This run uses the IHP SG13G2 PDK with a modified .lib file. The gates' delay, capacitance and power values were changed, so the results differ from those of the original IHP SG13G2. The other PDK files (.lef, .gds, wire RC) are unchanged.

--- src/rtl/ca_generation_engine.sv ---
// Sequential driver for a 1-D cellular-automaton ring: applies a 4-bit neighbour
// rule once per clock for a latched generation count, stopping early on a fixed point.
module ca_generation_engine #(
  parameter int WIDTH = 8,
  parameter int CNT_W = 8
) (
  input  logic             clk,
  input  logic             reset,
  input  logic             start,
  input  logic             abort,
  input  logic [WIDTH-1:0] seed,
  input  logic [3:0]       rule,
  input  logic [CNT_W-1:0] gens,
  output logic [WIDTH-1:0] state,
  output logic [CNT_W-1:0] gen_count,
  output logic             busy,
  output logic             done,
  output logic             fixed_pt
);

  typedef enum logic [1:0] {
    S_IDLE = 2'd0,
    S_RUN  = 2'd1,
    S_DONE = 2'd2
  } fsm_t;

  fsm_t             r_fsm;
  fsm_t             w_fsm_nxt;
  logic [WIDTH-1:0] r_state;
  logic [CNT_W-1:0] r_gen_count;
  logic [3:0]       r_rule;
  logic [CNT_W-1:0] r_gens;
  logic             r_fixed_pt;

  logic [WIDTH-1:0] w_next;
  logic [CNT_W-1:0] w_gen_inc;
  logic             w_load;
  logic             w_step;
  logic             w_fix;

  // Each cell looks at itself and its left-hand neighbour; cell WIDTH-1 wraps to cell 0.
  always_comb begin
    // NOTE: every combinational output gets a default before any branch so no latch is inferred.
    w_next = '0;
    for (int i = 0; i < WIDTH; i++) begin
      w_next[i] = r_rule[{r_state[(i + 1) % WIDTH], r_state[i]}];
    end
  end

  assign w_gen_inc = r_gen_count + 1'b1;

  always_comb begin
    w_fsm_nxt = r_fsm;
    w_load    = 1'b0;
    w_step    = 1'b0;
    w_fix     = 1'b0;
    case (r_fsm)
      S_IDLE: begin
        if (start) begin
          w_load    = 1'b1;
          w_fsm_nxt = (gens == '0) ? S_DONE : S_RUN;
        end
      end
      S_RUN: begin
        if (abort) begin
          w_fsm_nxt = S_IDLE;
        end else if (w_next == r_state) begin
          w_fix     = 1'b1;
          w_fsm_nxt = S_DONE;
        end else begin
          w_step = 1'b1;
          if (w_gen_inc == r_gens) w_fsm_nxt = S_DONE;
        end
      end
      S_DONE:  w_fsm_nxt = S_IDLE;
      default: w_fsm_nxt = S_IDLE;
    endcase
  end

  always_ff @(posedge clk) begin
    // NOTE: sequential state uses non-blocking assignments so every register samples pre-edge values.
    if (reset) r_fsm <= S_IDLE;
    else       r_fsm <= w_fsm_nxt;
  end

  always_ff @(posedge clk) begin
    if (reset) begin
      r_state     <= '0;
      r_gen_count <= '0;
      r_rule      <= '0;
      r_gens      <= '0;
      r_fixed_pt  <= 1'b0;
    end else if (w_load) begin
      r_state     <= seed;
      r_gen_count <= '0;
      r_rule      <= rule;
      r_gens      <= gens;
      r_fixed_pt  <= 1'b0;
    end else if (w_step) begin
      r_state     <= w_next;
      r_gen_count <= w_gen_inc;
    end else if (w_fix) begin
      r_fixed_pt  <= 1'b1;
    end
  end

  assign state     = r_state;
  assign gen_count = r_gen_count;
  assign busy      = (r_fsm == S_RUN);
  assign done      = (r_fsm == S_DONE);
  assign fixed_pt  = r_fixed_pt;

endmodule

--- config.mk ---
export PLATFORM = ihp-sg13g2
export DESIGN_NAME = ca_generation_engine
export DESIGN_NICKNAME = d
export VERILOG_FILES = /design/src/rtl/ca_generation_engine.sv
export SDC_FILE = /design/constraint.sdc
export NUM_CORES = 1
export LEC_CHECK = 0
export BUFFER_PORTS_ARGS = -buffer_cell sg13g2_buf_2
export CORE_ASPECT_RATIO = 1.5
export CORE_UTILIZATION = 52
export CTS_BUF_LIST = sg13g2_buf_4 sg13g2_buf_8
export DETAILED_ROUTE_END_ITERATION = 10
export LIB_FILES = /design/modified/sg13g2_stdcell_typ_1p20V_25C.lib
export PLACE_DENSITY = 0.85
export REMOVE_ABC_BUFFERS = 1
export SYNTH_ARGS = -nofsm -noshare
export SYNTH_HDL_FRONTEND = slang
export SYNTH_SLANG_ARGS = --single-unit
--- constraint.sdc ---
create_clock -name clk -period 2.1 [get_ports clk]
set_clock_uncertainty 0.15 [all_clocks]
set_input_delay 0.21 -clock clk [delete_from_list [all_inputs] [get_ports clk]]
set_output_delay 0.21 -clock clk [all_outputs]
set_load 0.03 [all_outputs]
--- ihp-sg13g2_excerpts/config.mk ---
# Excerpt of ihp-sg13g2/config.mk
# The design's config.mk overrides what is set with ?=.
export DONT_USE_CELLS += \
sg13g2_lgcp_1 \
sg13g2_sighold \
sg13g2_slgcp_1 \
sg13g2_dfrbp_2
export IO_PLACER_V ?= Metal2
export IO_PLACER_H ?= Metal3
export MIN_ROUTING_LAYER    ?= Metal2
export MAX_ROUTING_LAYER    ?= Metal5
--- ihp-sg13g2_excerpts/tech.lef ---
# Excerpt of ihp-sg13g2/lef/sg13g2_tech.lef
LAYER Metal1
  TYPE ROUTING ;
  DIRECTION HORIZONTAL ;
  PITCH 0.42 ;
  WIDTH 0.16 ;
END Metal1
LAYER Metal2
  TYPE ROUTING ;
  DIRECTION VERTICAL ;
  PITCH 0.48 ;
  WIDTH 0.20 ;
END Metal2
LAYER Metal3
  TYPE ROUTING ;
  DIRECTION HORIZONTAL ;
  PITCH 0.42 ;
  WIDTH 0.20 ;
END Metal3
LAYER Metal4
  TYPE ROUTING ;
  DIRECTION VERTICAL ;
  PITCH 0.48 ;
  WIDTH 0.20 ;
END Metal4
LAYER Metal5
  TYPE ROUTING ;
  DIRECTION HORIZONTAL ;
  PITCH 0.42 ;
  WIDTH 0.20 ;
END Metal5
# Excerpt of ihp-sg13g2/lef/sg13g2_stdcell.lef
SITE CoreSite
  CLASS CORE ;
  SIZE 0.48 BY 3.78 ;
END CoreSite
--- ihp-sg13g2_excerpts/setRC.tcl ---
# Excerpt of ihp-sg13g2/setRC.tcl
# Resistance in kohm and capacitance in pF, per um of wire. Final timing uses extracted values instead.
set_layer_rc -layer Metal2 -resistance 2.53519E-03 -capacitance 1.69121E-04
set_layer_rc -layer Metal3 -resistance 1.54329E-03 -capacitance 1.82832E-04
set_layer_rc -layer Metal4 -resistance 6.31424E-04 -capacitance 1.66454E-04
set_layer_rc -layer Metal5 -resistance 6.84051E-04 -capacitance 8.57431E-05
set_wire_rc -signal -resistance 2.07259E-03 -capacitance 1.73072E-04
set_wire_rc -clock -resistance 2.48603E-03 -capacitance 1.44812E-04
--- ihp-sg13g2_excerpts/modified/cells.lib ---
/* modified .lib: these are not the original PDK's values */
/* Excerpt of the modified library that the flow read. It holds, for a selection of cell families,
   the type with the most instances after synthesis of the first run. It also covers part of the
   worst setup path after layout of the first run. Delay tables are given for some arcs of that
   path, cut to the rows and columns near its slews and loads. The other tables are samples, cut to
   their first index points. Other cells, attributes and tables are omitted. */
/* /design/modified/sg13g2_stdcell_typ_1p20V_25C.lib (modified) */
library (sg13g2_stdcell_typ_1p20V_25C) {
  delay_model : table_lookup;
  capacitive_load_unit (1,pf);
  leakage_power_unit : "1pW";
  time_unit : "1ns";
  voltage_unit : "1V";
  nom_voltage : 1.2;
  power_lut_template (POWER_7x7ds1) {
    variable_1 : input_transition_time;
    variable_2 : total_output_net_capacitance;
  }
  lu_table_template (TIMING_DELAY_7x7ds1) {
    variable_1 : input_net_transition;
    variable_2 : total_output_net_capacitance;
  }
  power_lut_template (passive_POWER_7x1ds1) {
    variable_1 : input_transition_time;
  }
  cell (sg13g2_a21oi_1) {
    area : 9.072;
    cell_leakage_power : 83.5682;
    pin (Y) {
      direction : "output";
      function : "!((A1*A2)+B1)";
      timing () {
        related_pin : "A1";
        timing_sense : negative_unate;
        timing_type : combinational;
        cell_rise (TIMING_DELAY_7x7ds1) {
          index_1 ("0.0186, 0.0966, 0.174");
          index_2 ("0.001, 0.0234, 0.039");
          values ( \
            "0.0337753, 0.128666, 0.19349", \
            "0.0523064, 0.152037, 0.217166", \
            "0.0624504, 0.171685, 0.237643" \
          );
        }
      }
    }
    pin (A1) {
      direction : "input";
      capacitance : 0.00352629;
    }
    pin (A2) {
      direction : "input";
      capacitance : 0.0035679;
    }
    pin (B1) {
      direction : "input";
      capacitance : 0.0033676;
    }
  }
  cell (sg13g2_and2_1) {
    area : 9.072;
    cell_leakage_power : 103.208;
    pin (X) {
      direction : "output";
      function : "(A*B)";
      timing () {
        related_pin : "A";
        timing_sense : positive_unate;
        timing_type : combinational;
        cell_rise (TIMING_DELAY_7x7ds1) {
          index_1 ("0.0186, 0.0966");
          index_2 ("0.001, 0.0234");
          values ( \
            "0.053701, 0.109416", \
            "0.0797746, 0.136278" \
          );
        }
      }
    }
    pin (A) {
      direction : "input";
      capacitance : 0.00289852;
    }
    pin (B) {
      direction : "input";
      capacitance : 0.00289118;
    }
  }
  cell (sg13g2_buf_1) {
    area : 7.2576;
    pin (X) {
      direction : "output";
      function : "A";
      timing () {
        related_pin : "A";
        timing_sense : positive_unate;
        timing_type : combinational;
        cell_rise (TIMING_DELAY_7x7ds1) {
          index_1 ("0.0186, 0.0966");
          index_2 ("0.001, 0.0234, 0.039");
          values ( \
            "0.055168, 0.128, 0.176369", \
            "0.0921015, 0.165643, 0.214091" \
          );
        }
      }
    }
    pin (A) {
      direction : "input";
      capacitance : 0.00208232;
    }
  }
  cell (sg13g2_buf_8) {
    area : 23.5872;
    cell_leakage_power : 464.102;
    pin (X) {
      direction : "output";
      function : "A";
      internal_power () {
        related_pin : "A";
        rise_power (POWER_7x7ds1) {
          index_1 ("0.0186, 0.0966, 0.174");
          index_2 ("0.001, 0.1872, 0.312");
          values ( \
            "0.0417038, 0.0464734, 0.0467147", \
            "0.0408823, 0.0441827, 0.0453238", \
            "0.0413956, 0.0434919, 0.0437525" \
          );
        }
      }
    }
    pin (A) {
      direction : "input";
      capacitance : 0.00788052;
    }
  }
  cell (sg13g2_dfrbpq_1) {
    area : 48.9888;
    cell_leakage_power : 311.415;
    pin (Q) {
      direction : "output";
      function : "IQ";
      timing () {
        related_pin : "CLK";
        timing_sense : non_unate;
        timing_type : rising_edge;
        cell_rise (TIMING_DELAY_7x7ds1) {
          index_1 ("0.0186, 0.0966");
          index_2 ("0.0234, 0.039");
          values ( \
            "0.17946, 0.214546", \
            "0.210359, 0.245539" \
          );
        }
      }
    }
    pin (CLK) {
      direction : "input";
      capacitance : 0.00315744;
      internal_power () {
        rise_power (passive_POWER_7x1ds1) {
          index_1 ("0.0186, 0.0966, 0.174");
          values ( \
            "0.0153551, 0.0148181, 0.0148548" \
          );
        }
      }
    }
    pin (D) {
      direction : "input";
      capacitance : 0.00161837;
    }
    pin (RESET_B) {
      direction : "input";
      capacitance : 0.00579879;
    }
    ff (IQ,IQN) {
      clear : "RESET_B'";
      clocked_on : "CLK";
      next_state : "D";
    }
  }
  cell (sg13g2_inv_1) {
    area : 5.4432;
    cell_leakage_power : 57.3329;
    pin (Y) {
      direction : "output";
      function : "!(A)";
      timing () {
        related_pin : "A";
        timing_sense : negative_unate;
        timing_type : combinational;
        cell_rise (TIMING_DELAY_7x7ds1) {
          index_1 ("0.0186, 0.0966");
          index_2 ("0.001, 0.0234, 0.039");
          values ( \
            "0.0261172, 0.107819, 0.162734", \
            "0.0505884, 0.161771, 0.218874" \
          );
        }
      }
    }
    pin (A) {
      direction : "input";
      capacitance : 0.00263805;
    }
  }
  cell (sg13g2_mux2_1) {
    area : 18.144;
    cell_leakage_power : 201.998;
    pin (X) {
      direction : "output";
      function : "(!S*A0)+(S*A1)";
      timing () {
        related_pin : "A1";
        timing_sense : positive_unate;
        timing_type : combinational;
        cell_rise (TIMING_DELAY_7x7ds1) {
          index_1 ("0.0966, 0.174");
          index_2 ("0.001, 0.0234");
          values ( \
            "0.0833664, 0.141742", \
            "0.100574, 0.16092" \
          );
        }
      }
      internal_power () {
        related_pin : "S";
        rise_power (POWER_7x7ds1) {
          index_1 ("0.0186, 0.0966, 0.174");
          index_2 ("0.001, 0.0234, 0.039");
          values ( \
            "0.0127075, 0.0132403, 0.0132788", \
            "0.0125796, 0.0130854, 0.0131672", \
            "0.0125359, 0.0129426, 0.0130289" \
          );
        }
      }
    }
    pin (A0) {
      direction : "input";
      capacitance : 0.00280836;
    }
    pin (A1) {
      direction : "input";
      capacitance : 0.00291346;
    }
    pin (S) {
      direction : "input";
      capacitance : 0.00510081;
    }
  }
  cell (sg13g2_nand2_1) {
    area : 7.2576;
    cell_leakage_power : 46.31;
    pin (Y) {
      direction : "output";
      function : "!(A*B)";
    }
    pin (A) {
      direction : "input";
      capacitance : 0.00363627;
    }
    pin (B) {
      direction : "input";
      capacitance : 0.00375243;
    }
  }
  cell (sg13g2_nand2_2) {
    area : 10.8864;
    pin (Y) {
      direction : "output";
      function : "!(A*B)";
      timing () {
        related_pin : "A";
        timing_sense : negative_unate;
        timing_type : combinational;
        cell_rise (TIMING_DELAY_7x7ds1) {
          index_1 ("0.174, 0.3294");
          index_2 ("0.001, 0.0468");
          values ( \
            "0.0579878, 0.197185", \
            "0.0709736, 0.260572" \
          );
        }
      }
    }
    pin (A) {
      direction : "input";
      capacitance : 0.00704544;
    }
    pin (B) {
      direction : "input";
      capacitance : 0.00719854;
    }
  }
  cell (sg13g2_nor2_1) {
    area : 7.2576;
    cell_leakage_power : 53.9003;
    pin (Y) {
      direction : "output";
      function : "!(A+B)";
      timing () {
        related_pin : "A";
        timing_sense : negative_unate;
        timing_type : combinational;
        cell_fall (TIMING_DELAY_7x7ds1) {
          index_1 ("0.0186, 0.0966");
          index_2 ("0.001, 0.0234");
          values ( \
            "0.0311823, 0.0950578", \
            "0.0637815, 0.152826" \
          );
        }
      }
    }
    pin (A) {
      direction : "input";
      capacitance : 0.00270621;
    }
    pin (B) {
      direction : "input";
      capacitance : 0.00259796;
    }
  }
  cell (sg13g2_nor2b_1) {
    area : 9.072;
    pin (Y) {
      direction : "output";
      function : "!(A+!B_N)";
      timing () {
        related_pin : "A";
        timing_sense : negative_unate;
        timing_type : combinational;
        cell_fall (TIMING_DELAY_7x7ds1) {
          index_1 ("0.0186, 0.0966");
          index_2 ("0.001, 0.0234");
          values ( \
            "0.0271125, 0.0914035", \
            "0.0534182, 0.148537" \
          );
        }
      }
    }
    pin (A) {
      direction : "input";
      capacitance : 0.0026019;
    }
    pin (B_N) {
      direction : "input";
      capacitance : 0.00201668;
    }
  }
  cell (sg13g2_o21ai_1) {
    area : 9.072;
    cell_leakage_power : 58.2544;
    pin (Y) {
      direction : "output";
      function : "!((A1+A2)*B1)";
      timing () {
        related_pin : "A1";
        timing_sense : negative_unate;
        timing_type : combinational;
        cell_rise (TIMING_DELAY_7x7ds1) {
          index_1 ("0.0186, 0.0966");
          index_2 ("0.001, 0.0234");
          values ( \
            "0.0775361, 0.259407", \
            "0.110604, 0.296997" \
          );
        }
      }
    }
    pin (A1) {
      direction : "input";
      capacitance : 0.003911;
    }
    pin (A2) {
      direction : "input";
      capacitance : 0.0038751;
    }
    pin (B1) {
      direction : "input";
      capacitance : 0.00372317;
    }
  }
  cell (sg13g2_or2_1) {
    area : 9.072;
    cell_leakage_power : 51.7028;
    pin (X) {
      direction : "output";
      function : "(A+B)";
      timing () {
        related_pin : "A";
        timing_sense : positive_unate;
        timing_type : combinational;
        cell_rise (TIMING_DELAY_7x7ds1) {
          index_1 ("0.0186, 0.0966, 0.174");
          index_2 ("0.001, 0.0234");
          values ( \
            "0.0462207, 0.10032", \
            "0.0766949, 0.131223", \
            "0.0963475, 0.151588" \
          );
        }
      }
    }
    pin (A) {
      direction : "input";
      capacitance : 0.00318469;
    }
    pin (B) {
      direction : "input";
      capacitance : 0.00296328;
    }
  }
  cell (sg13g2_tiehi) {
    area : 7.2576;
    cell_leakage_power : 33.6783;
    pin (L_HI) {
      direction : "output";
      function : "1";
    }
  }
  cell (sg13g2_xnor2_1) {
    area : 14.5152;
    cell_leakage_power : 132.442;
    pin (Y) {
      direction : "output";
      function : "!(A^B)";
      timing () {
        related_pin : "A";
        timing_sense : non_unate;
        timing_type : combinational;
        cell_rise (TIMING_DELAY_7x7ds1) {
          index_1 ("0.0186, 0.0966");
          index_2 ("0.001, 0.0234");
          values ( \
            "0.0440608, 0.150996", \
            "0.0663696, 0.177052" \
          );
        }
      }
    }
    pin (A) {
      direction : "input";
      capacitance : 0.00674615;
    }
    pin (B) {
      direction : "input";
      capacitance : 0.00610597;
    }
  }
}
# results with the modified .lib
# Word-level counts from Yosys, hierarchy flattened
# Index checks and enable logic that the tools add are counted.
[totals] out_inout_bits=19 elab_cells=60 reg_bits=31 in_bits=24
[op_classes] n_reduce_logical=6 eq_ne=6 n_mux=32 addsub=1 n_lt_le_gt_ge=8 bitwise=1
[op_table] op="2-bit by 3-bit < comparator with 1-bit output (second input constant)" n=8
[op_table] op="1-bit binary-select mux with 2-bit select" n=8
[op_table] op="8-bit == test" n=2
[op_table] op="1-bit two-way mux" n=16
[op_table] op="8-bit two-way mux" n=2
[op_table] op="2-bit two-way mux" n=5
[op_table] op="8-bit by 1-bit adder with 8-bit output (second input constant)" n=1
[op_table] op="8-bit logical NOT" n=1
[op_table] op="4-bit by 2-bit inequality test with 1-bit output (second input constant)" n=1
[op_table] op="2-bit one-hot mux with 2 select lines" n=1
[op_table] op="2-bit AND reduction" n=2
[op_table] op="2-bit by 1-bit == test with 1-bit output (second input constant)" n=1
[op_table] op="2-bit == test (second input constant)" n=1
[op_table] op="2-bit logical NOT" n=1
[op_table] op="2-bit inequality test (second input constant)" n=1
[op_table] op="2-bit nonzero test" n=1
[op_table] op="2-bit OR reduction" n=1
[op_table] op="1-bit NOT" n=1

# Longest topological paths before layout
# Gate-level depths: netlist of the first run.
[depth] ltp_word=8 mapped_depth=9 mapped_depth_nobuf=7

# Worst setup path before layout of the first run
# OpenSTA, ideal clock, no wires.
[synth_timing] path_type="register to register" startpoint="reg r_state[7] (netlist: state[7])" endpoint="reg r_state[6] (netlist: state[6])" t_required_ns=1.850 arrival_time_ns=1.449 path_buffers=2 path_slack_ns=0.401 stages_incl_launch_ff=10 setup_time_ns=0.100 period_less_slack_ns=1.699 cell_sequence="dfrbpq_1 buf_16 nor2b_2 nor3_2 nor4_2 nand4_1 nand2_2 buf_8 nand3_1 a21oi_1"
[synth_via] elab_chain_cells=7 elab_cells_between_ends=11 cone_classes="eq/ne: 1; mux: 9; reduce/logical: 1"
[synth_lines] element="start: declaration" line_no="29" source="logic [WIDTH-1:0] r_state;"
[synth_lines] element="start signal: assignment" line_no="100" source="r_state <= w_next;"
[synth_lines] element="1-bit binary-select mux with 2-bit select" line_no="46" source="w_next[i] = r_rule[{r_state[(i + 1) % WIDTH], r_state[i]}];"
[synth_lines] element="1-bit two-way mux (implied by the code)" line_no="46"
[synth_lines] element="8-bit == test" line_no="67" source="end else if (w_next == r_state) begin"
[synth_lines] element="1-bit two-way mux" line_no="67"
[synth_lines] element="1-bit two-way mux" line_no="65" source="if (abort) begin"
[synth_lines] element="1-bit two-way mux" line_no="57" source="case (r_fsm)"
[synth_lines] element="2-bit nonzero test (no source line)"
# Parallel ways exist; a longest one is shown, timed or not. The select of a mux whose other input is x is not followed.
# A chain may end at the register's enable or synchronous reset.

# Worst setup path in the final report of the first run
[layout_timing] startpoint="reg r_rule[3]" endpoint="reg r_state[5] (netlist: state[5])"
[layout_via] elab_chain_cells=7 elab_cells_between_ends=23 cone_classes="eq/ne: 1; mux: 21; reduce/logical: 1"
[layout_lines] element="start: declaration" line_no="31" source="logic [3:0] r_rule;"
[layout_lines] element="start signal: assignment" line_no="96" source="r_rule <= rule;"
[layout_lines] element="1-bit binary-select mux with 2-bit select" line_no="46"
[layout_lines] element="1-bit two-way mux (implied by the code)" line_no="46"
[layout_lines] element="8-bit == test" line_no="67"
[layout_lines] element="1-bit two-way mux" line_no="67"
[layout_lines] element="1-bit two-way mux" line_no="65"
[layout_lines] element="1-bit two-way mux" line_no="57"
[layout_lines] element="2-bit nonzero test (no source line)"
# Parallel ways exist; a longest one is shown, timed or not. The select of a mux whose other input is x is not followed.

# Cells and area after synthesis of the first run, for the excerpt's cell types
[synth_cells_by_type] cell="dfrbpq_1" n=31 area_um2=1518.7
[synth_cells_by_type] cell="nand2_1" n=31 area_um2=225.0
[synth_cells_by_type] cell="a21oi_1" n=25 area_um2=226.8
[synth_cells_by_type] cell="nor2_1" n=22 area_um2=159.7
[synth_cells_by_type] cell="mux2_1" n=13 area_um2=235.9
[synth_cells_by_type] cell="nor2b_1" n=12 area_um2=108.9
[synth_cells_by_type] cell="buf_8" n=10 area_um2=235.9
[synth_cells_by_type] cell="xnor2_1" n=9 area_um2=130.6
[synth_cells_by_type] cell="and2_1" n=6 area_um2=54.4
[synth_cells_by_type] cell="o21ai_1" n=6 area_um2=54.4
[synth_cells_by_type] cell="buf_1" n=6 area_um2=43.5
[synth_cells_by_type] cell="inv_1" n=5 area_um2=27.2
[synth_cells_by_type] cell="or2_1" n=2 area_um2=18.1
[synth_cells_by_type] cell="nand2_2" n=1 area_um2=10.9
[synth_cells_by_type] cell="tiehi" n=1 area_um2=7.3
[synth_cells_by_type] cell="types not in the excerpt (23)" n=61 area_um2=876.1
[synth_cells_by_type] cell="all cells" n=241 area_um2=3933.3

# Worst setup path after layout of the first run, arc by arc
# Loads are pin plus wire capacitance. Wire resistance can move a delay away from a plain table lookup.
[layout_path_start] path_type="register to register" launch_clk_at_ns=0.2413
[layout_arcs] cell="dfrbpq_1" arc="CLK -> Q" edges="rise -> rise" wire_delay_in_ns=0.0000 in_slew_ns=0.0408 output_load_pF=0.0266 cell_delay_ns=0.1952 t_out_ns=0.4365
[layout_arcs] cell="buf_1" arc="A -> X" edges="rise -> rise" wire_delay_in_ns=0.0007 in_slew_ns=0.0923 output_load_pF=0.0257 cell_delay_ns=0.1706 t_out_ns=0.6078
[layout_arcs] cell="mux2_1" arc="A1 -> X" edges="rise -> rise" wire_delay_in_ns=0.0005 in_slew_ns=0.1234 output_load_pF=0.0072 cell_delay_ns=0.1057 t_out_ns=0.7140
[layout_arcs] cell="nor2b_1" arc="A -> Y" edges="rise -> fall" wire_delay_in_ns=0.0000 in_slew_ns=0.0385 output_load_pF=0.0134 cell_delay_ns=0.0736 t_out_ns=0.7876
[layout_arcs] cell="nor4_2" arc="D -> Y" edges="fall -> rise" wire_delay_in_ns=0.0003 in_slew_ns=0.0675 output_load_pF=0.0056 cell_delay_ns=0.1311 t_out_ns=0.9190
[layout_arcs] cell="nand4_1" arc="D -> Y" edges="rise -> fall" wire_delay_in_ns=0.0000 in_slew_ns=0.1387 output_load_pF=0.0135 cell_delay_ns=0.2680 t_out_ns=1.1870
[layout_arcs] cell="nand2_2" arc="A -> Y" edges="fall -> rise" wire_delay_in_ns=0.0001 in_slew_ns=0.2221 output_load_pF=0.0397 cell_delay_ns=0.1921 t_out_ns=1.3793
[layout_arcs] cell="buf_2" arc="A -> X" edges="rise -> rise" wire_delay_in_ns=0.0007 in_slew_ns=0.1644 output_load_pF=0.0344 cell_delay_ns=0.1859 t_out_ns=1.5658
[layout_arcs] cell="nor2_1" arc="A -> Y" edges="rise -> fall" wire_delay_in_ns=0.0002 in_slew_ns=0.0909 output_load_pF=0.0064 cell_delay_ns=0.0822 t_out_ns=1.6483
[layout_arcs] cell="nor4_2" arc="C -> Y" edges="fall -> rise" wire_delay_in_ns=0.0000 in_slew_ns=0.0528 output_load_pF=0.0029 cell_delay_ns=0.1407 t_out_ns=1.7890
[layout_path_end] arrival_time_ns=1.7890 t_required_ns=2.0798 path_slack_ns=0.2908

# results with the modified .lib
==> flow_summary.json, run 1 <==
{
  "ff2ff_setup_slack_ns": 0.29,
  "fmax_ghz": 0.553,
  "cts.clk_slew.worst_paths_ns": 0.04,
  "hold_end": "r_gens[3]$_SDFFE_PP0P_",
  "dr.pass1.iters": 5,
  "io_pins": 43,
  "grt_pass1_wl_microns": 12400,
  "most-common-layout-cells": "buf_2, nand2_1, dfrbpq_1, tiehi, a21oi_1",
  "crit_fanout": 7,
  "setup_viol": 0,
  "tap-cell-count": 0,
  "cts-root-buf": "buf_4",
  "hp-class": "input pin to flop",
  "drive_above_1_share": 0.192,
  "dieArea_sq_um": 15000,
  "synth_area_leaders": "dfrbpq_1, buf_8, mux2_1",
  "start_util": 0.546,
  "cp-start-kind": "flop",
  "vias": 1993,
  "tightestPinTransition_ns": 0.367,
  "timing.final.crit_share": 0.862,
  "vdd_drop_max_mv": 2.86,
  "finalHoldViolCount": 0,
  "areaGrowthSynthToFinish_pct": 19.9,
  "critPathKind": "flop to flop",
  "ys.flop_type": "dfrbpq_1",
  "grt_max_degree": 9,
  "place_congestion": 0.524,
  "rr_startpoint": "r_rule[3]$_SDFFE_PP0P_",
  "cp-end-kind": "flop",
  "nNetsFinal": 364,
  "outcome": "finished, final reports clean",
  "timing.hold.ws_ns": 0.0109,
  "cts_tree": "built",
  "cts_max_level": 3,
  "min_from": "gens[3]",
  "yosysUniqueCellTypes": 38,
  "cap_violations": 0,
  "syn_area_sq_um": 3930,
  "clk_path_buf_depth": 2,
  "synth_area_per_cell_sq_um": 16.3,
  "ys_ff_latch": 31,
  "cts_setup_buffers": 0,
  "ys_seq_area_frac": 0.386,
  "n_antenna_cell": 0,
  "grt_util_all_layers": 0.0765,
  "drc": 0,
  "instances_no_fill": 339,
  "final_antenna_net_count": 0,
  "finalWirelength_microns": 7740,
  "ys_warn_count": 1,
  "postLayoutCellArea_sq_um": 4720,
  "timing.rr.end": "state[5]$_SDFFE_PP0P_",
  "final_util": 0.655,
  "viasPerCell": 5.88,
  "relSlewSlack": 0.853,
  "core_sq_um": 7200,
  "grt_pass1_vias": 1927,
  "cts_made_buffers": 9,
  "yosysTopAreaCell": "dfrbpq_1",
  "fp.dieW_microns": 106,
  "port-buffer-count": 42,
  "drv_fanout": 0,
  "synth_top_area_frac": 0.386,
  "row_count": 27,
  "syn_inst": 241,
  "cts_sinks": 31,
  "die_y_microns": 142,
  "clk_latency_ns": 0.25,
  "antenna_found_initial": 0,
  "drt-wirelength-per-cell_microns": 22.8,
  "place_inst": 314,
  "grt_overflow": 0,
  "reg2regPathDepth": 9,
  "finalMaxSlewViolations": 0,
  "critPathArrivalTime_ns": 1.79,
  "final_common_cell": "buf_2",
  "fin_setup_tns_ns": 0,
  "crit_required_ns": 2.08,
  "min_period_ns": 1.81,
  "worstHoldPathCells": 3,
  "placedInstanceArea_sq_um": 4330,
  "power_density_nw_per_um2": 380,
  "dr.first_iter.drc_count": 149,
  "grt_setup_unrepaired": "no",
  "p_leak_uw": 0.108,
  "dp_hpwl_microns": 6200
}
-- cell type report --
| type | count | area [sq um] |
|---|---|---|
| tie cells | 31 | 225 |
| repair buffers | 77 | 775 |
| fillers | 381 | 2480 |
| inverters | 5 | 27.2 |
| flip-flops and latches | 31 | 1520 |
| clock buffers | 10 | 145 |
| multi-input cells | 185 | 2030 |
-- layer usage --
layer	vias up	global-route usage	wire (microns)
Metal5	-	0	0
Metal4	0	0.00288	634
Metal3	107	0.101	2840
Metal2	855	0.216	4270
Metal1	1031	-	-
-- how the worst max path moves through the flow --
stage,slack [ns],start,depth (start not counted),to
after floorplan,0.28,state[7]$_SDFFE_PP0P_,7,state[7]$_SDFFE_PP0P_
after global placement,0.38,r_rule[3]$_SDFFE_PP0P_,9,state[5]$_SDFFE_PP0P_
after detailed placement,0.32,r_rule[3]$_SDFFE_PP0P_,9,state[5]$_SDFFE_PP0P_
after CTS,0.30,r_rule[3]$_SDFFE_PP0P_,9,state[5]$_SDFFE_PP0P_
after global routing,0.13,r_rule[3]$_SDFFE_PP0P_,9,state[5]$_SDFFE_PP0P_
final,0.29,r_rule[3]$_SDFFE_PP0P_,9,state[5]$_SDFFE_PP0P_
-- worst max-delay path, cell delays in order (launching register included) --
cell and delay (ns):
dfrbpq_1 0.20, buf_1 0.17, mux2_1 0.11, nor2b_1 0.07
nor4_2 0.13, nand4_1 0.27, nand2_2 0.19, buf_2 0.19
nor2_1 0.08, nor4_2 0.14
-- Yosys cell counts (2+ instances only) --
cell type  count
nand4_1        4
nand2_1       31
or2_1          2
nand3_1       10
nor4_2         4
dfrbpq_1      31
a221oi_1       2
and3_1         2
nor2b_1       12
nor3_1         5
inv_1          5
nor4_1         2
nand2b_1       3
buf_8         10
mux4_1         4
xor2_1         2
and2_1         6
o21ai_1        6
nor2b_2        2
buf_1          6
mux2_1        13
xnor2_1        9
nor2_1        22
a21o_1         2
nand3b_1       2
a22oi_1        8
a21oi_1       25
-- logic make-up after synthesis --
kind of cell | after synthesis | share of synthesized area
XOR/XNOR | 11 | 0.0406
other | 1 | 0.00185
buffers and inverters | 24 | 0.0969
AO/OA/AOI/OAI | 43 | 0.107
AND/OR/NAND/NOR | 113 | 0.263
flip-flops | 31 | 0.386
multiplexers | 18 | 0.104
-- through the flow --
stage / power, uW / worst slack (ns)
after CTS: 1800 / 0.299
after global routing: 1850 / 0.132
final: 1790 / 0.291
after global placement: 1440 / 0.382
after floorplan: 1360 / 0.275
after detailed placement: 1450 / 0.319
-- registers in the layout, indices dropped and copies added (netlist names) --
| register | cells |
|---|---|
| fixed_pt | 1 |
| gen_count | 8 |
| r_fsm | 2 |
| r_gens | 8 |
| r_rule | 4 |
| state | 8 |
-- power breakdown --
| group | internal, uW | switching (uW) |
|---|---|---|
| clock | 196 | 142 |
| sequential | 1160 | 27.7 |
| combinational | 137 | 129 |
| total | 1490 | 299 |
-- repair_timing --
item | in CTS | in global routing
hold endpoints to repair | 14 | 0
gates resized for setup | 0 | 0
hold buffers | 15 | 0
Power figures use the tool's default switching activity.
==> run 2: changes to the inputs <==
--- a/config.mk
+++ b/config.mk
@@ -11,8 +11,9 @@
 export CTS_BUF_LIST = sg13g2_buf_4 sg13g2_buf_8
 export DETAILED_ROUTE_END_ITERATION = 10
 export LIB_FILES = /design/modified/sg13g2_stdcell_typ_1p20V_25C.lib
-export PLACE_DENSITY = 0.85
+export PLACE_DENSITY = 0.88
 export REMOVE_ABC_BUFFERS = 1
+export SLEW_MARGIN = 20
 export SYNTH_ARGS = -nofsm -noshare
 export SYNTH_HDL_FRONTEND = slang
 export SYNTH_SLANG_ARGS = --single-unit
==> constraint.sdc (replaced) <==
create_clock -name clk -period 1.5 [get_ports clk]
set_clock_uncertainty 0.15 [all_clocks]
set_input_delay 0.15 -clock clk [delete_from_list [all_inputs] [get_ports clk]]
set_output_delay 0.15 -clock clk [all_outputs]
set_load 0.03 [all_outputs]
# results with the modified .lib
==> run 2 against run 1 <==
The run now ends with setup timing unresolved. Clock power increased by 44%. Non-clock buffer count up 35. Highest routed layer unchanged. Critical endpoint is now gen_count[7]$_SDFFE_PP0P_. Critical path type unchanged. Power rose by 47%. Cell area grew 12%. Setup slack lost 0.33 ns. Core utilization is 7.8 points higher. Worst hold slack gained 0.0081 ns. Largest cell class unchanged. Routed wire length rose by 15%.
==> flow_summary.json, run 2 (synthesized netlist as in run 1, its figures left out) <==
{
  "p_leak_uw": 0.0999,
  "wl_metal4_microns": 856,
  "grt_overflow": 0,
  "nNetsFinal": 399,
  "dieArea_sq_um": 15000,
  "relSlewSlack": 0.875,
  "n_antenna_cell": 0,
  "hold_end": "r_fsm[1]$_SDFFE_PP0P_",
  "clk_latency_ns": 0.25,
  "drive_above_1_share": 0.273,
  "antenna_found_initial": 0,
  "violations": "setup timing",
  "viasPerCell": 5.97,
  "most-common-layout-cells": "buf_2, nand2_1, tiehi, buf_1, a21oi_1",
  "dp_hpwl_microns": 6430,
  "areaGrowthSynthToFinish_pct": 34.3,
  "grt_setup_unrepaired": "yes",
  "core_sq_um": 7200,
  "timing.rr.end": "gen_count[7]$_SDFFE_PP0P_",
  "hp-class": "input pin to flop",
  "reg2regPathDepth": 11,
  "grt_max_degree": 9,
  "start_util": 0.546,
  "fin_setup_tns_ns": -0.329,
  "cp-end-kind": "flop",
  "cp_slowest_cell": "dfrbpq_2",
  "cts_sinks": 31,
  "fmax_ghz": 0.650,
  "cts-root-buf": "buf_4",
  "vias": 2234,
  "grt_pass1_vias": 2107,
  "port-buffer-count": 42,
  "cp-start-kind": "flop",
  "rr_startpoint": "state[7]$_SDFFE_PP0P_",
  "grt_pass1_wl_microns": 13400,
  "min_from": "abort",
  "cts_tree": "built",
  "crit_fanout": 6,
  "dr.pass1.iters": 4,
  "drc": 0,
  "critPathArrivalTime_ns": 1.54,
  "power_density_nw_per_um2": 499,
  "fp.dieW_microns": 106,
  "critPathKind": "flop to flop",
  "setup_viol": 14,
  "io_pins": 43,
  "cts_made_buffers": 9,
  "finalWirelength_microns": 8920,
  "place_congestion": 0.516,
  "tap-cell-count": 0,
  "row_count": 27,
  "min_period_ns": 1.54,
  "slowest_delay_ns": 0.18,
  "cts_max_level": 3,
  "crit_required_ns": 1.51,
  "timing.hold.ws_ns": 0.0190,
  "drt-wirelength-per-cell_microns": 23.9,
  "ff2ff_setup_slack_ns": -0.04,
  "grt_util_all_layers": 0.0846,
  "die_y_microns": 142,
  "drv_fanout": 0,
  "worstHoldPathCells": 4,
  "timing.final.crit_share": 1.02,
  "drt-metal2-wl_microns": 4860,
  "finalMaxSlewViolations": 0,
  "finalWorstSetupSlack_ns": -0.0374,
  "final_antenna_net_count": 0,
  "clk_path_buf_depth": 2,
  "final_util": 0.733,
  "finalHoldViolCount": 0,
  "cap_violations": 0,
  "outcome": "finished, violations left",
  "wl_metal3_microns": 3210,
  "crit_chain": "buf_8 > mux2_1 > nor2b_2 > nor4_2 > nand4_1 > buf_2 > buf_4 > buf_8 > nand4_1 > xnor2_1 > and2_1",
  "cts.clk_slew.worst_paths_ns": 0.05,
  "dr.first_iter.drc_count": 183,
  "vdd_drop_max_mv": 5.80,
  "fillers": 312,
  "tightestPinTransition_ns": 0.313,
  "final_common_cell": "buf_2"
}
==> run 2: changes by cell type in the layout (fill, tap and decap cells not counted), sizes merged <==
| cell | change |
|---|---|
| buf | +29 |
| dlygate4sd3 | +6 |
==> run 2: what timing repair did <==
action | CTS | global route
setup buffers | 1 | 8
hold buffers | 21 | 0
endpoints found under the setup margin | 18 | 19
endpoints found under the hold margin | 22 | 0
gates cloned | 0 | 0
gates resized for setup | 10 | 24
pin swaps | 4 | 13
==> run 2: area by class of cell <==
type / count / area [sq um] / area share
timing repair buffer: 112 / 1270 / 0.240
sequential: 31 / 1530 / 0.291
clock buffer: 10 / 145 / 0.0275
tie: 31 / 225 / 0.0426
inverter: 5 / 27.2 / 0.00515
multi-input combinational: 185 / 2080 / 0.394
==> run 2: worst max-delay path: cells and delay by family (launching register included) <==
family	cells	cell delay, ns
AND/OR/NAND/NOR	5	0.51
buffers and inverters	4	0.40
multiplexers	1	0.11
flip-flops	1	0.18
XOR/XNOR	1	0.08
==> run 2: worst max-delay path by stage <==
stage / start / to / slack (ns) / depth (start not counted)
6_report: state[7]$_SDFFE_PP0P_ / gen_count[7]$_SDFFE_PP0P_ / -0.04 / 11
5_1_grt: state[7]$_SDFFE_PP0P_ / gen_count[3]$_SDFFE_PP0P_ / -0.12 / 9
3_5_place_dp: state[3]$_SDFFE_PP0P_ / gen_count[3]$_SDFFE_PP0P_ / -0.13 / 8
4_1_cts: state[7]$_SDFFE_PP0P_ / state[1]$_SDFFE_PP0P_ / 0.0008 / 10
2_1_floorplan: state[7]$_SDFFE_PP0P_ / state[7]$_SDFFE_PP0P_ / -0.32 / 7
3_3_place_gp: state[4]$_SDFFE_PP0P_ / gen_count[2]$_SDFFE_PP0P_ / -0.02 / 8
==> run 2: metrics by stage <==
| step | total power, uW | setup WS, ns | std cells | instance area, sq um |
|---|---|---|---|---|
| 2_1_floorplan | 1910 | -0.325 | 252 | 3800 |
| 3_3_place_gp | 2040 | -0.0227 | 334 | 4530 |
| 3_5_place_dp | 2050 | -0.129 | 334 | 4530 |
| 4_1_cts | 2590 | 0.000787 | 366 | 5070 |
| 6_report | 2640 | -0.0374 | 374 | 5280 |
| 5_1_grt | 2720 | -0.117 | 374 | 5280 |
==> run 2: layer usage <==
layer	share of wire	global-route usage
Metal3	0.36	0.109
Metal5	0	0
Metal2	0.54	0.238
Metal4	0.096	0.00735
==> run 2: where the power goes <==
group          total, uW  switching, uW  internal (uW)
Clock                488            214            274
Combinational        478            209            269
Sequential          1670           38.7           1630
Total               2640            462           2180
==> run 3: changes to the inputs <==
--- a/config.mk
+++ b/config.mk
@@ -11,7 +11,7 @@
 export CTS_BUF_LIST = sg13g2_buf_4 sg13g2_buf_8
 export DETAILED_ROUTE_END_ITERATION = 10
 export LIB_FILES = /design/modified/sg13g2_stdcell_typ_1p20V_25C.lib
-export PLACE_DENSITY = 0.88
+export PLACE_DENSITY = 0.79
 export REMOVE_ABC_BUFFERS = 1
 export SLEW_MARGIN = 20
 export SYNTH_ARGS = -nofsm -noshare
# results with the modified .lib
==> run 3 against run 2 <==
The run still ends with setup timing unresolved. Cell area shrank 2.1%. Worst hold slack better by 0.0044 ns. Via count fell by 4.4%. Largest cell class unchanged. Largest power group unchanged.
==> flow_summary.json, run 3 (synthesized netlist as in run 1, its figures left out) <==
{
  "reg2regPathDepth": 9,
  "tap-cell-count": 0,
  "cts.clk_slew.worst_paths_ns": 0.04,
  "cts_tree": "built",
  "crit_required_ns": 1.50,
  "dr.pass1.iters": 4,
  "final_antenna_net_count": 0,
  "n_antenna_cell": 0,
  "worstHoldPathCells": 4,
  "timing.final.crit_share": 1.06,
  "setup_viol": 17,
  "clk_latency_ns": 0.25,
  "drive_above_1_share": 0.245,
  "p_leak_uw": 0.0985,
  "cp-start-kind": "flop",
  "antenna_found_initial": 0,
  "viasPerCell": 5.68,
  "place_congestion": 0.486,
  "timing.rr.end": "state[3]$_SDFFE_PP0P_",
  "drc": 0,
  "dr.first_iter.drc_count": 274,
  "final_util": 0.718,
  "vdd_drop_max_mv": 3.45,
  "finalWirelength_microns": 8460,
  "instances_no_fill": 376,
  "wl_metal4_microns": 581,
  "place_inst": 335,
  "hp-class": "input pin to flop",
  "grt_pass1_vias": 2054,
  "critPathKind": "flop to flop",
  "min_period_ns": 1.59,
  "cts_sinks": 31,
  "vias": 2136,
  "fmax_ghz": 0.628,
  "power_uw": 2590,
  "tightestPinTransition_ns": 0.312,
  "critPathArrivalTime_ns": 1.59,
  "cts-root-buf": "buf_4",
  "most-common-layout-cells": "buf_2, buf_1, tiehi, nand2_1",
  "min_from": "abort",
  "grt_util_all_layers": 0.0838,
  "drt-metal2-wl_microns": 4950,
  "slowest_delay_ns": 0.22,
  "finalWorstSetupSlack_ns": -0.0927,
  "finalMaxSlewViolations": 0,
  "fp.dieW_microns": 106,
  "cts_made_buffers": 9,
  "row_count": 27,
  "ff2ff_setup_slack_ns": -0.09,
  "io_pins": 43,
  "start_util": 0.546,
  "die_y_microns": 142,
  "power_density_nw_per_um2": 501,
  "grt_overflow": 0,
  "grt_max_degree": 9,
  "rr_startpoint": "state[4]$_SDFFE_PP0P_",
  "cp_slowest_cell": "nor4_2",
  "drv_fanout": 0,
  "cts_max_level": 3,
  "dieArea_sq_um": 15000,
  "wl_metal3_microns": 2930,
  "grt_setup_unrepaired": "yes",
  "violations": "setup timing",
  "nNetsFinal": 401,
  "relSlewSlack": 0.875,
  "areaGrowthSynthToFinish_pct": 31.4,
  "dpl_worst_slack_ns": -0.133,
  "crit_chain": "mux2_1 > nor2b_2 > nor4_2 > nand4_1 > buf_2 > nand2_2 > buf_8 > nand3_1 > a21oi_1",
  "crit_fanout": 5,
  "top_layer_used": "Metal4",
  "grt_pass1_wl_microns": 13600,
  "final_common_cell": "buf_2",
  "drt-wirelength-per-cell_microns": 22.5,
  "core_sq_um": 7200,
  "port-buffer-count": 42,
  "dp_hpwl_microns": 6470,
  "cap_violations": 0,
  "outcome": "finished, violations left",
  "hold_end": "r_fsm[1]$_SDFFE_PP0P_",
  "finalHoldViolCount": 0,
  "cp-end-kind": "flop",
  "clk_path_buf_depth": 2
}
==> run 3: changes by cell type in the layout (fill, tap and decap cells not counted), sizes merged <==
cell,change
buf,+2
==> run 3: repair_timing <==
action / CTS / global route
endpoints found under the hold margin: 20 / 0
pin swaps: 14 / 7
setup buffers: 7 / 3
hold buffers: 21 / 0
cloned: 0 / 0
resized for setup: 9 / 12
setup endpoints to repair: 19 / 20
==> run 3: worst max path at each step <==
stage                                           end              startpoint  cells past startpoint
after floorplan               state[7]$_SDFFE_PP0P_   state[7]$_SDFFE_PP0P_                      7
after global placement    gen_count[2]$_SDFFE_PP0P_  r_rule[3]$_SDFFE_PP0P_                      8
after detailed placement  gen_count[3]$_SDFFE_PP0P_   state[3]$_SDFFE_PP0P_                      9
after CTS                     state[3]$_SDFFE_PP0P_   state[3]$_SDFFE_PP0P_                     10
after global routing          state[3]$_SDFFE_PP0P_   state[4]$_SDFFE_PP0P_                      9
final                         state[3]$_SDFFE_PP0P_   state[4]$_SDFFE_PP0P_                      9
==> run 3: routing by layer <==
| layer | global-route usage | vias to the layer above |
|---|---|---|
| Metal4 | 0 | 0 |
| Metal2 | 0.248 | 937 |
| Metal5 | 0 | - |
| Metal1 | - | 1106 |
| Metal3 | 0.104 | 93 |
==> run 3: worst max-delay path: cells and delay by family (launching register included) <==
kind,cells,cell delay [ns]
AO/OA/AOI/OAI,1,0.08
multiplexers,1,0.13
flip-flops,1,0.16
buffers and inverters,2,0.26
AND/OR/NAND/NOR,5,0.72
==> run 3: area by class of cell <==
class	count	area, sq um
multi-input cells	185	2060
fillers	354	2030
flip-flops and latches	31	1530
repair buffers	114	1190
tie cells	31	225
clock buffers	10	145
inverters	5	27.2
==> run 3: power breakdown <==
group          switching (uW)  internal [uW]
clock network             208            274
registers                36.8           1630
logic                     198            242
total                     443           2150
==> run 3: metrics by stage <==
stage               instance area (sq um)  hold slack [ns]  setup TNS [ns]
global route                         5170           0.0159           -2.77
detailed placement                   4530           0.0912           -1.53
global placement                     4530           0.0873          -0.492
floorplan                            3800           0.0409           -3.77
finish                               5170           0.0234          -0.610
CTS                                  5110          0.00880          -0.106
